===== src/rtl/anton_neopixel_rx.sv =====
// WS2812 line receiver: decodes high-pulse widths into bits, packs bytes
// MSB-first into a local buffer and closes the frame on a long low gap.
// The buffer and the status registers share one 14-bit byte bus.

`ifndef BUFFER_END_DEFAULT
`define BUFFER_END_DEFAULT 255
`endif
`ifndef RESET_DELAY_DEFAULT
`define RESET_DELAY_DEFAULT 385
`endif

module anton_neopixel_rx #(
    parameter int BUFFER_END  = `BUFFER_END_DEFAULT,
    parameter int RESET_DELAY = `RESET_DELAY_DEFAULT,
    parameter int ONE_THRESH  = 4,
    parameter int HIGH_MAX    = 7
) (
    input  logic        clk7mhz,
    input  logic        resetn,
    input  logic        neoDataIn,
    output logic        rxState,
    output logic        frameDone,
    input  logic [13:0] busAddr,
    input  logic [7:0]  busDataIn,
    input  logic        busWrite,
    input  logic        busRead,
    output logic [7:0]  busDataOut
);

    localparam int          BUF_AW    = (BUFFER_END > 0) ? $clog2(BUFFER_END + 1) : 1;
    localparam logic [12:0] BUF_LAST  = 13'(BUFFER_END);
    localparam logic [15:0] GAP_TICKS = 16'(RESET_DELAY);
    localparam logic [3:0]  ONE_TICKS = 4'(ONE_THRESH);
    localparam logic [3:0]  HI_LIMIT  = 4'(HIGH_MAX);

    typedef enum logic [1:0] {S_WAIT_GAP, S_IDLE, S_HIGH, S_LOW} state_t;

    state_t      state, state_n;
    logic        line_p0, line_p1, line_p2;
    logic        rise, fall;
    logic [15:0] lo_cnt;
    logic [3:0]  hi_cnt;
    logic [2:0]  bit_cnt;
    logic [12:0] idx;
    logic [12:0] count;
    logic [7:0]  shift_reg;
    logic [7:0]  buf_mem [0:BUFFER_END];
    logic        enable, frame_valid, overflow, error, partial;
    logic        start_frame, take_bit, bit_val, pulse_err, close_frame;
    logic        lo_load, lo_inc, lo_zero, hi_load, hi_inc;
    logic        byte_done, wr_en, clear_now, ctrl_wr;
    logic [7:0]  rd_data;
    logic        unused_bus;

    assign rise       = line_p1 & ~line_p2;
    assign fall       = ~line_p1 & line_p2;
    assign ctrl_wr    = busWrite && busAddr[13] && (busAddr[1:0] == 2'd2);
    assign clear_now  = ctrl_wr && busDataIn[1];
    assign byte_done  = take_bit && (bit_cnt == 3'd7);
    assign wr_en      = byte_done && (idx <= BUF_LAST);
    assign unused_bus = ^busDataIn[7:2];

    // Two-flop synchroniser plus a delayed copy for edge detection
    always_ff @(posedge clk7mhz or negedge resetn) begin
        if (!resetn) begin
            line_p0 <= 1'b0;
            line_p1 <= 1'b0;
            line_p2 <= 1'b0;
        end else begin
            line_p0 <= neoDataIn;
            line_p1 <= line_p0;
            line_p2 <= line_p1;
        end
    end

    // State register; rxState follows whether the next state is inside a frame
    always_ff @(posedge clk7mhz or negedge resetn) begin
        if (!resetn) begin
            state   <= S_WAIT_GAP;
            rxState <= 1'b0;
        end else begin
            state   <= state_n;
            rxState <= (state_n == S_HIGH) || (state_n == S_LOW);
        end
    end

    // Next-state decode and per-cycle strobes for the counters and byte packer
    always_comb begin
        state_n     = state;
        start_frame = 1'b0;
        take_bit    = 1'b0;
        bit_val     = 1'b0;
        pulse_err   = 1'b0;
        close_frame = 1'b0;
        lo_load     = 1'b0;
        lo_inc      = 1'b0;
        lo_zero     = 1'b0;
        hi_load     = 1'b0;
        hi_inc      = 1'b0;
        if (!enable || clear_now) begin
            state_n = S_WAIT_GAP;
            lo_zero = 1'b1;
        end else begin
            case (state)
                S_WAIT_GAP: begin
                    if (line_p1) begin
                        lo_zero = 1'b1;
                    end else if (lo_cnt + 16'd1 == GAP_TICKS) begin
                        state_n = S_IDLE;
                    end else begin
                        lo_inc = 1'b1;
                    end
                end
                S_IDLE: begin
                    if (rise) begin
                        state_n     = S_HIGH;
                        start_frame = 1'b1;
                        hi_load     = 1'b1;
                    end
                end
                S_HIGH: begin
                    if (fall) begin
                        take_bit = 1'b1;
                        bit_val  = (hi_cnt >= ONE_TICKS);
                        lo_load  = 1'b1;
                        state_n  = S_LOW;
                    end else if (hi_cnt >= HI_LIMIT) begin
                        // Pulse too long to be WS2812 data: resync on the next gap
                        pulse_err = 1'b1;
                        lo_zero   = 1'b1;
                        state_n   = S_WAIT_GAP;
                    end else begin
                        hi_inc = 1'b1;
                    end
                end
                S_LOW: begin
                    if (rise) begin
                        state_n = S_HIGH;
                        hi_load = 1'b1;
                    end else if (lo_cnt == GAP_TICKS) begin
                        close_frame = 1'b1;
                        state_n     = S_IDLE;
                    end else begin
                        lo_inc = 1'b1;
                    end
                end
                default: state_n = S_WAIT_GAP;
            endcase
        end
    end

    // Pulse-width counters, bit/byte position, latched count and sticky flags
    always_ff @(posedge clk7mhz or negedge resetn) begin
        if (!resetn) begin
            lo_cnt      <= '0;
            hi_cnt      <= '0;
            bit_cnt     <= '0;
            idx         <= '0;
            count       <= '0;
            frame_valid <= 1'b0;
            overflow    <= 1'b0;
            error       <= 1'b0;
            partial     <= 1'b0;
            frameDone   <= 1'b0;
        end else begin
            frameDone <= 1'b0;
            if (lo_zero)      lo_cnt <= '0;
            else if (lo_load) lo_cnt <= 16'd1;
            else if (lo_inc)  lo_cnt <= lo_cnt + 16'd1;
            if (hi_load)      hi_cnt <= 4'd1;
            else if (hi_inc)  hi_cnt <= hi_cnt + 4'd1;
            if (start_frame) begin
                idx     <= '0;
                bit_cnt <= '0;
            end else if (take_bit) begin
                bit_cnt <= bit_cnt + 3'd1;
                // Index stops one past the last slot so count saturates there
                if (byte_done && (idx <= BUF_LAST)) idx <= idx + 13'd1;
            end
            if (clear_now) begin
                count       <= '0;
                frame_valid <= 1'b0;
                overflow    <= 1'b0;
                error       <= 1'b0;
                partial     <= 1'b0;
            end else begin
                if (close_frame) begin
                    count       <= idx;
                    frame_valid <= 1'b1;
                    frameDone   <= 1'b1;
                    if (bit_cnt != 3'd0) partial <= 1'b1;
                end
                if (pulse_err) error <= 1'b1;
                if (byte_done && (idx > BUF_LAST)) overflow <= 1'b1;
            end
        end
    end

    // Bit shifter; contents only matter once eight bits have arrived
    always_ff @(posedge clk7mhz) begin
        if (take_bit) shift_reg <= {shift_reg[6:0], bit_val};
    end

    // Byte buffer write on the eighth bit of each byte
    always_ff @(posedge clk7mhz) begin
        if (wr_en) buf_mem[idx[BUF_AW-1:0]] <= {shift_reg[6:0], bit_val};
    end

    // Read multiplexer for buffer and register space
    always_comb begin
        rd_data = '0;
        if (busAddr[13]) begin
            case (busAddr[1:0])
                2'd0:    rd_data = count[7:0];
                2'd1:    rd_data = {3'b000, count[12:8]};
                2'd2:    rd_data = {2'b00, partial, error, overflow, frame_valid, 1'b0, enable};
                default: rd_data = {7'b0000000, rxState};
            endcase
        end else if (busAddr[12:0] <= BUF_LAST) begin
            rd_data = buf_mem[busAddr[BUF_AW-1:0]];
        end
    end

    // Bus side: enable bit write and registered read data
    always_ff @(posedge clk7mhz or negedge resetn) begin
        if (!resetn) begin
            enable     <= 1'b0;
            busDataOut <= '0;
        end else begin
            if (ctrl_wr) enable <= busDataIn[0];
            if (busRead) busDataOut <= rd_data;
        end
    end

endmodule


===== config.mk =====
export PLATFORM = asap7
export DESIGN_NAME = anton_neopixel_rx
export DESIGN_NICKNAME = d
export VERILOG_FILES = /design/src/rtl/anton_neopixel_rx.sv
export SDC_FILE = /design/constraint.sdc
export NUM_CORES = 2
export LEC_CHECK = 0
export ABC_AREA = 1
export BUFFER_PORTS_ARGS = -buffer_cell BUFx2_ASAP7_75t_R
export CORE_ASPECT_RATIO = 0.9
export CORE_MARGIN = 1
export CORE_UTILIZATION = 32
export CORNER = BC
export DETAILED_ROUTE_END_ITERATION = 10
export SLEW_MARGIN = 20
export SYNTH_ARGS = -nofsm -noshare
export SYNTH_HDL_FRONTEND = slang
export SYNTH_SLANG_ARGS = --single-unit

===== constraint.sdc =====
# times in ps, capacitances in fF
create_clock -name clk7mhz -period 1020 [get_ports clk7mhz]
set_input_delay 255 -clock clk7mhz [delete_from_list [all_inputs] [get_ports clk7mhz]]
set_output_delay 255 -clock clk7mhz [all_outputs]
set_load 1 [all_outputs]

===== asap7_excerpts/config.mk =====
# Excerpt of asap7/config.mk
# A value set with ?= is a default, which the design's own settings replace.
export DONT_USE_CELLS          = *x1p*_ASAP7* *xp*_ASAP7*
export DONT_USE_CELLS          += SDF* ICG*
export PLACE_DENSITY ?= 0.60
export MIN_ROUTING_LAYER       ?= M2
export MIN_CLK_ROUTING_LAYER   ?= M4
export MAX_ROUTING_LAYER       ?= M7

===== asap7_excerpts/tech.lef =====
# Excerpt of asap7/lef/asap7_tech_1x_201209.lef
LAYER M1
  TYPE ROUTING ;
  DIRECTION VERTICAL ;
  PITCH 0.036 ;
  WIDTH 0.018 ;
END M1
LAYER M2
  TYPE ROUTING ;
  DIRECTION HORIZONTAL ;
  WIDTH 0.018 ;
  PITCH 0.045 0.036 ;
END M2
LAYER M3
  TYPE ROUTING ;
  DIRECTION VERTICAL ;
  PITCH 0.036 ;
  WIDTH 0.018 ;
END M3
LAYER M4
  TYPE ROUTING ;
  DIRECTION HORIZONTAL ;
  PITCH 0.048 ;
  WIDTH 0.024 ;
END M4
LAYER M5
  TYPE ROUTING ;
  DIRECTION VERTICAL ;
  PITCH 0.048 ;
  WIDTH 0.024 ;
END M5
LAYER M6
  TYPE ROUTING ;
  DIRECTION HORIZONTAL ;
  PITCH 0.064 ;
  WIDTH 0.032 ;
END M6
LAYER M7
  TYPE ROUTING ;
  DIRECTION VERTICAL ;
  PITCH 0.064 ;
  WIDTH 0.032 ;
  TYPE ROUTING ;
  DIRECTION VERTICAL ;
END M7
# Excerpt of asap7/lef/asap7sc7p5t_28_R_1x_220121a.lef
SITE asap7sc7p5t
  CLASS CORE ;
  SIZE 0.054 BY 0.270 ;
END asap7sc7p5t

===== asap7_excerpts/setRC.tcl =====
# Excerpt of asap7/setRC.tcl
# Resistance in kohm and capacitance in fF, per um of wire. Final timing uses extracted values instead.
set_layer_rc -layer M2 -resistance 4.62311E-02 -capacitance 1.84542E-01
set_layer_rc -layer M3 -resistance 3.63251E-02 -capacitance 1.53955E-01
set_layer_rc -layer M4 -resistance 2.03083E-02 -capacitance 1.89434E-01
set_layer_rc -layer M5 -resistance 1.93005E-02 -capacitance 1.71593E-01
set_layer_rc -layer M6 -resistance 1.18619E-02 -capacitance 1.76146E-01
set_layer_rc -layer M7 -resistance 1.25311E-02 -capacitance 1.47030E-01
set_wire_rc -signal -resistance 3.23151E-02 -capacitance 1.73323E-01
set_wire_rc -clock -resistance 5.13971E-02 -capacitance 1.44549E-01

===== asap7_excerpts/cells.lib =====
/* An excerpt, not the whole library; the values are those that the flow read. Cells: for some kinds
   of gate, the type with the most instances after synthesis. Some cells of the worst setup path
   after synthesis are included. Some of that path's arcs have their delay table, with only the
   index points near the path's slews and loads. Units and nominal conditions, the same in each
   file, are given once. Other cells, attributes and tables are omitted. */
/* asap7/lib/NLDM/asap7sc7p5t_AO_RVT_FF_nldm_211120.lib.gz */
library (asap7sc7p5t_AO_RVT_FF_nldm_211120) {
  delay_model : table_lookup;
  capacitive_load_unit (1,ff);
  leakage_power_unit : "1pW";
  time_unit : "1ps";
  voltage_unit : "1V";
  input_threshold_pct_fall : 50;
  input_threshold_pct_rise : 50;
  nom_temperature : 0;
  nom_voltage : 0.77;
  output_threshold_pct_fall : 50;
  output_threshold_pct_rise : 50;
  slew_lower_threshold_pct_fall : 10;
  slew_lower_threshold_pct_rise : 10;
  slew_upper_threshold_pct_fall : 90;
  slew_upper_threshold_pct_rise : 90;
  operating_conditions (PVT_0P77V_0C) {
    process : 1;
    temperature : 0;
    voltage : 0.77;
  }
  cell (AO21x1_ASAP7_75t_R) {
    area : 0.08748;
    leakage_power () {
      value : 82.0151;
    }
    pin (Y) {
      direction : output;
      function : "(A1 * A2) + (B)";
    }
    pin (A1) {
      direction : input;
      capacitance : 0.620008;
    }
    pin (A2) {
      direction : input;
      capacitance : 0.634173;
    }
    pin (B) {
      direction : input;
      capacitance : 0.634463;
    }
  }
}
/* asap7/lib/NLDM/asap7sc7p5t_INVBUF_RVT_FF_nldm_220122.lib.gz */
library (asap7sc7p5t_INVBUF_RVT_FF_nldm_211120) {
  lu_table_template (delay_template_7x7_x1) {
    variable_1 : input_net_transition;
    variable_2 : total_output_net_capacitance;
  }
  cell (BUFx6f_ASAP7_75t_R) {
    area : 0.1458;
    pin (Y) {
      direction : output;
      function : "A";
      timing () {
        related_pin : "A";
        timing_sense : positive_unate;
        timing_type : combinational;
        cell_fall (delay_template_7x7_x1) {
          index_1 ("5, 10, 20");
          index_2 ("5.76, 11.52");
          values ( \
            "13.293, 16.0337", \
            "14.9841, 17.745", \
            "18.0847, 20.795" \
          );
        }
      }
    }
    pin (A) {
      direction : input;
      capacitance : 1.33316;
    }
  }
  cell (INVx1_ASAP7_75t_R) {
    area : 0.04374;
    leakage_power () {
      value : 32.6162;
    }
    pin (Y) {
      direction : output;
      function : "!A";
    }
    pin (A) {
      direction : input;
      capacitance : 0.683716;
    }
  }
}
/* asap7/lib/NLDM/asap7sc7p5t_OA_RVT_FF_nldm_211120.lib.gz */
library (asap7sc7p5t_OA_RVT_FF_nldm_211120) {
  lu_table_template (delay_template_7x7_x1) {
    variable_1 : input_net_transition;
    variable_2 : total_output_net_capacitance;
  }
  cell (OAI21x1_ASAP7_75t_R) {
    area : 0.11664;
    leakage_power () {
      value : 91.5746;
    }
    pin (Y) {
      direction : output;
      function : "(!A1 * !A2) + (!B)";
      timing () {
        related_pin : "A2";
        timing_sense : negative_unate;
        timing_type : combinational;
        cell_rise (delay_template_7x7_x1) {
          index_1 ("40, 80");
          index_2 ("0.72, 1.44");
          values ( \
            "13.2696, 15.9262", \
            "17.2274, 20.5181" \
          );
        }
      }
    }
    pin (A1) {
      direction : input;
      capacitance : 1.23921;
    }
    pin (A2) {
      direction : input;
      capacitance : 1.07892;
    }
    pin (B) {
      direction : input;
      capacitance : 1.37889;
    }
  }
}
/* asap7/lib/NLDM/asap7sc7p5t_SIMPLE_RVT_FF_nldm_211120.lib.gz */
library (asap7sc7p5t_SIMPLE_RVT_FF_nldm_250407) {
  lu_table_template (delay_template_7x7) {
    variable_1 : input_net_transition;
    variable_2 : total_output_net_capacitance;
  }
  cell (AND3x1_ASAP7_75t_R) {
    area : 0.08748;
    pin (Y) {
      direction : output;
      function : "(A * B * C)";
      timing () {
        related_pin : "A";
        timing_sense : positive_unate;
        timing_type : combinational;
        cell_rise (delay_template_7x7) {
          index_1 ("10, 20, 40, 80");
          index_2 ("0.72, 1.44, 2.88, 5.76, 11.52");
          values ( \
            "17.3127, 19.9042, 24.3472, 32.3537, 47.6155", \
            "19.8466, 22.4517, 26.9087, 34.9106, 50.1874", \
            "23.2598, 25.891, 30.4629, 38.6268, 53.9673", \
            "28.0943, 30.7526, 35.2763, 43.4149, 58.9087" \
          );
        }
      }
    }
    pin (A) {
      direction : input;
      capacitance : 0.653322;
    }
    pin (B) {
      direction : input;
      capacitance : 0.612447;
    }
    pin (C) {
      direction : input;
      capacitance : 0.645417;
    }
  }
  cell (NAND2x2_ASAP7_75t_R) {
    area : 0.1458;
    pin (Y) {
      direction : output;
      function : "(!A) + (!B)";
      timing () {
        related_pin : "B";
        timing_sense : negative_unate;
        timing_type : combinational;
        cell_fall (delay_template_7x7) {
          index_1 ("10, 20, 40");
          index_2 ("11.52, 23.04, 46.08");
          values ( \
            "17.1119, 28.8092, 52.1383", \
            "20.1783, 31.9038, 55.2383", \
            "25.558, 38.0818, 61.4642" \
          );
        }
      }
    }
    pin (A) {
      direction : input;
      capacitance : 2.09909;
    }
    pin (B) {
      direction : input;
      capacitance : 2.22176;
    }
  }
  cell (NOR2x1_ASAP7_75t_R) {
    area : 0.08748;
    cell_leakage_power : 45.8729;
    leakage_power () {
      value : 45.8729;
    }
    pin (Y) {
      direction : output;
      function : "(!A * !B)";
    }
    pin (A) {
      direction : input;
      capacitance : 1.08944;
    }
    pin (B) {
      direction : input;
      capacitance : 1.10419;
    }
  }
  cell (NOR2x2_ASAP7_75t_R) {
    area : 0.1458;
    pin (Y) {
      direction : output;
      function : "(!A * !B)";
      timing () {
        related_pin : "B";
        timing_sense : negative_unate;
        timing_type : combinational;
        cell_fall (delay_template_7x7) {
          index_1 ("5, 10");
          index_2 ("2.88, 5.76");
          values ( \
            "7.70801, 11.1926", \
            "9.18673, 12.7118" \
          );
        }
      }
    }
    pin (A) {
      direction : input;
      capacitance : 2.10831;
    }
    pin (B) {
      direction : input;
      capacitance : 2.22658;
    }
  }
}
/* asap7/lib/NLDM/asap7sc7p5t_SEQ_RVT_FF_nldm_220123.lib */
library (asap7sc7p5t_SEQ_RVT_FF_nldm_220123) {
  cell (DFFHQNx1_ASAP7_75t_R) {
    area : 0.2916;
    leakage_power () {
      value : 150.698;
    }
    pin (QN) {
      direction : output;
      function : "IQN";
    }
    pin (CLK) {
      direction : input;
      capacitance : 0.52201;
    }
    pin (D) {
      direction : input;
      capacitance : 0.62135;
    }
    ff (IQN,IQNN) {
      clocked_on : "CLK";
      next_state : "!D";
    }
  }
}

# ---- Use of the excerpt's cells after synthesis
# cell count total_area_um2
set synth_cells_by_type {}
lappend synth_cells_by_type {OAI21x1 2325 271.188}
lappend synth_cells_by_type {NOR2x1 2076 181.608}
lappend synth_cells_by_type {DFFHQNx1 2055 599.238}
lappend synth_cells_by_type {AO21x1 933 81.619}
lappend synth_cells_by_type {INVx1 830 36.304}
lappend synth_cells_by_type {NAND2x2 77 11.227}
lappend synth_cells_by_type {AND3x1 52 4.549}
lappend synth_cells_by_type {NOR2x2 39 5.686}
lappend synth_cells_by_type {BUFx6f 11 1.604}
lappend synth_cells_by_type {{types not in the excerpt (31)} 3406 377.039}
lappend synth_cells_by_type {total 11804 1570.062}

# ---- Worst setup path after synthesis, arc by arc
# OpenSTA, ideal clock, no wires.
dict set report synth_path_start {
  path_type {input-to-reg}
  port_arrival_ps 255.0
}
# cell pins edges input_transition_ps load_fF cell_delay_ps t_out_ps
set synth_path_arcs {}
lappend synth_path_arcs {BUFx6f A->Y fall->fall 0.0 10.71 13.9 268.9}
lappend synth_path_arcs {INVx5 A->Y fall->rise 12.5 5.27 8.2 277.1}
lappend synth_path_arcs {NOR2x2 B->Y rise->fall 9.8 4.55 11.2 288.3}
lappend synth_path_arcs {AND3x4 A->Y fall->fall 17.7 3.96 22.2 310.4}
lappend synth_path_arcs {NAND2x2 B->Y fall->rise 10.2 3.62 11.1 321.6}
lappend synth_path_arcs {AND3x1 A->Y rise->rise 15.2 0.69 18.5 340.1}
lappend synth_path_arcs {BUFx3 A->Y rise->rise 9.1 6.44 18.0 358.1}
lappend synth_path_arcs {AND3x1 A->Y rise->rise 16.0 0.69 18.7 376.8}
lappend synth_path_arcs {BUFx3 A->Y rise->rise 9.1 6.16 17.8 394.6}
lappend synth_path_arcs {NAND2x2 B->Y rise->fall 15.5 11.60 18.9 413.5}
lappend synth_path_arcs {INVx4 A->Y fall->rise 33.1 13.99 21.3 434.8}
lappend synth_path_arcs {AND3x1 A->Y rise->rise 28.2 5.01 34.3 469.2}
lappend synth_path_arcs {BUFx3 A->Y rise->rise 34.1 10.79 27.6 496.8}
lappend synth_path_arcs {NAND2x1 B->Y rise->fall 25.0 8.63 27.2 524.0}
lappend synth_path_arcs {OAI21x1 A2->Y fall->rise 43.8 0.62 13.3 537.3}
dict set report synth_capture {
  t_arrival_ps 537.3
  required_time_ps 1006.2
  setup_slack_ps 468.9
}

==> qor.yml <==
antenna_cells: 0
setup_viol: 0
grt_pass1_wl_um: 60400
min_path_type: "reg2reg"
die_w_um: 75.8
seqPwrFrac_pct: 46.8
crit_path_max_incr_delay_ps: 105
status: "completed"
ys_async_sr_fraction_pct: 3.20
h-tree-depth: 3
maxCapViolations: 0
rows: 245
postCtsSetupRepairBufs: 0
die-area_um2: 5190
yosysSeqAreaShare_pct: 39.8
clock_power_share_pct: 46.3
worst_setup_path_end_kind: "flip-flop"
fin_area_um2: 1610
grt_busiest_layer: "M2"
yosysUniqueCellTypes: 40
postSynthCellCount: 11800
track_usage_pct: 9.53
viasPerCell: 8.93
yosys_warnings: 1
place_area_um2: 1540
m2_usage_pct: 24.8
crit_chain: "BUFx3, INVx5, NOR2x2, AND3x4, NAND2x2, AND3x1, AND3x1, NAND2x2, NOR2x1, NAND2x2, BUFx6f, INVx2, NAND2x1, NOR2x1, NOR2x1"
drt_wl_total_um: 43100
required_ps: 1109
setup-tns-final_ps: 0
power_density_nw_per_um2: 4100
p_int_uw: 5090
cts_sinks: 2123
synth.area.top_cells: "DFFHQNx1 (38%), OAI21x1 (17%), NOR2x1 (12%), OAI22x1 (6.3%), AO21x1 (5.2%)"
syn_area_um2: 1570
worst_pin_slew_ps: 283
drt_iter0_drc: 1848
use_m4_pct: 2.36
ir_worst_vdd_v: 0.00281
critPathMaxFanout: 129
synth_top_area_cell: "DFFHQNx1"
wl_per_cell_um: 3.58
cp_slowest_cell: "INVx2"
clockRootBuffer: "BUFx16f"
core_area_um2: 4880
synth-seq-cells: 2123
netSwitchingPower_uw: 1520
grt_max_degree: 130
drc: 0
relSlewSlack_pct: 11.6
crit_start: "busAddr[1]"
cts_buffer_depth: 3
min_from: "line_p0$_DFF_PN0_"
layout-drive-gt1-share_pct: 12.0
grt_pass1_vias: 89200
cts_resized: 0
worstPathArrival_ps: 976
areaGrowthSynthToFinish_pct: 2.56
numCtsBuffers: 109
placed_cells: 11800
startpoint_type: "primary input"
io_pins: 37
avgSynthCellArea_um2: 0.133
ys.flop_type: "DFFHQNx1"
max_freq_mhz: 1130
dp_hpwl_um: 25700
port-buffer-count: 30
m3_usage_pct: 18.3
largest_reg_flops: 2048
ctsHoldBuffers: 0
yosysTopAreaCellShare_pct: 38.2
dr.pass1.iters: 6
grt_setup_unrepaired: "no"
critPathKind: "in2reg"
clk_pin_slew_ps: 13
period_minus_slack_ps: 887
ant_nets: 0
fin_nets: 11200
total_leakage_power_uw: 0.982
start_util_pct: 32.2
gp_congestion: 0.569
finalHoldViolations: 0
stdcell_count: 12000
grt_overflow: 0
drv_slew: 0
r2r_start: "state[0]$_DFF_PN0_"
cts_tree: "built"
clk_latency_ps: 103
dieHeight_um: 68.5
swShare_pct: 23.0
vias: 107000
fin_skew_ps: 18.4
comb_power_share_pct: 6.9
fin_crit_sh_pct: 87.0
## power groups by stage
stage                     combinational, uW  sequential [uW]  clock [uW]
after global routing                    472             3080        3150
final                                   459             3090        3060
after floorplan                         350             3200           0
after CTS                               448             3090        3070
after global placement                  447             3200           0
after detailed placement                447             3200           0
## stage by stage
stage          setup slack (ps)  power, uW  hold WS [ps]  util (%)
6_report                    133       6600          33.2      33.0
5_1_grt                     140       6700          35.3      33.0
4_1_cts                     197       6610          32.2      32.9
3_3_place_gp               98.3       3650          31.3      31.6
3_5_place_dp               89.4       3650          31.8      31.6
2_1_floorplan               469       3550          30.8         -
## Yosys cell counts (all sizes together) (2+ instances only)
| cell | instances |
|---|---|
| AND2 | 26 |
| AND3 | 54 |
| AND4 | 11 |
| AND5 | 2 |
| AO21 | 933 |
| AO22 | 48 |
| AOI21 | 262 |
| AOI211 | 5 |
| AOI22 | 68 |
| BUF | 1034 |
| DFFASRHQN | 68 |
| DFFHQN | 2055 |
| INV | 841 |
| NAND2 | 501 |
| NAND3 | 24 |
| NOR2 | 2115 |
| NOR3 | 50 |
| OA21 | 654 |
| OA211 | 4 |
| OAI21 | 2325 |
| OAI22 | 682 |
| OR2 | 17 |
| OR4 | 9 |
| XOR2 | 12 |
## final cells by class
cell class	instances	area (um^2)
Inverter	841	37.9
Tap cell	737	21.5
Timing Repair Buffer	241	27.2
Multi-Input combinational cell	7805	829
Fill cell	21500	3270
Clock inverter	31	4.39
Tie cell	68	2.97
Sequential cell	2123	625
Clock buffer	174	62.0
## kinds of logic after synthesis
group	synth area share, %
buffers and inverters	7.46
flip-flops	39.8
other	0.00279
AND/OR/NAND/NOR	16.5
AO/OA/AOI/OAI	36.1
XOR/XNOR	0.123
## layer usage
layer | wire length (um) | vias up
M1 | - | 38300
M2 | 18100 | 62700
M3 | 19800 | 6001
M4 | 4550 | 349
M5 | 550 | 15
M6 | 43 | 3
M7 | 3 | -
## worst max-delay path, delay by kind of cell
kind          cells  cell delay, ps
buf+inv           4             205
simple gates     11             384
## layout by cell type (no fill, tap or decap), drive strengths merged
cell type	n
AND2	26
BUF	415
AO221	1
AO21	933
NAND3	24
AND5	2
AND3	54
OAI22	682
TIEHI	68
AOI21	262
OAI21	2325
AO32	1
CKINVDC	5
NOR3	50
AOI22	68
DFFHQN	2055
INV	867
OR5	1
DFFASRHQN	68
AND4	11
OR2	17
OR4	9
AOI211	5
NOR2	2115
OA21	654
NAND2	501
AO22	48
XOR2	12
OA211	4
## path summary, 6_finish.rpt
kind	to	slack, ps	cells after the start
max	buf_mem[27][2]$_DFFE_PP_	133	15
min	line_p1$_DFF_PN0_	33	1
max reg2reg	buf_mem[27][2]$_DFFE_PP_	394	13
min reg2reg	line_p1$_DFF_PN0_	33	1
max in group asynchronous	idx[8]$_DFFE_PN0P_	757	2
min in group asynchronous	lo_cnt[12]$_DFFE_PN0P_	150	1
Power figures use the tool's default switching activity.
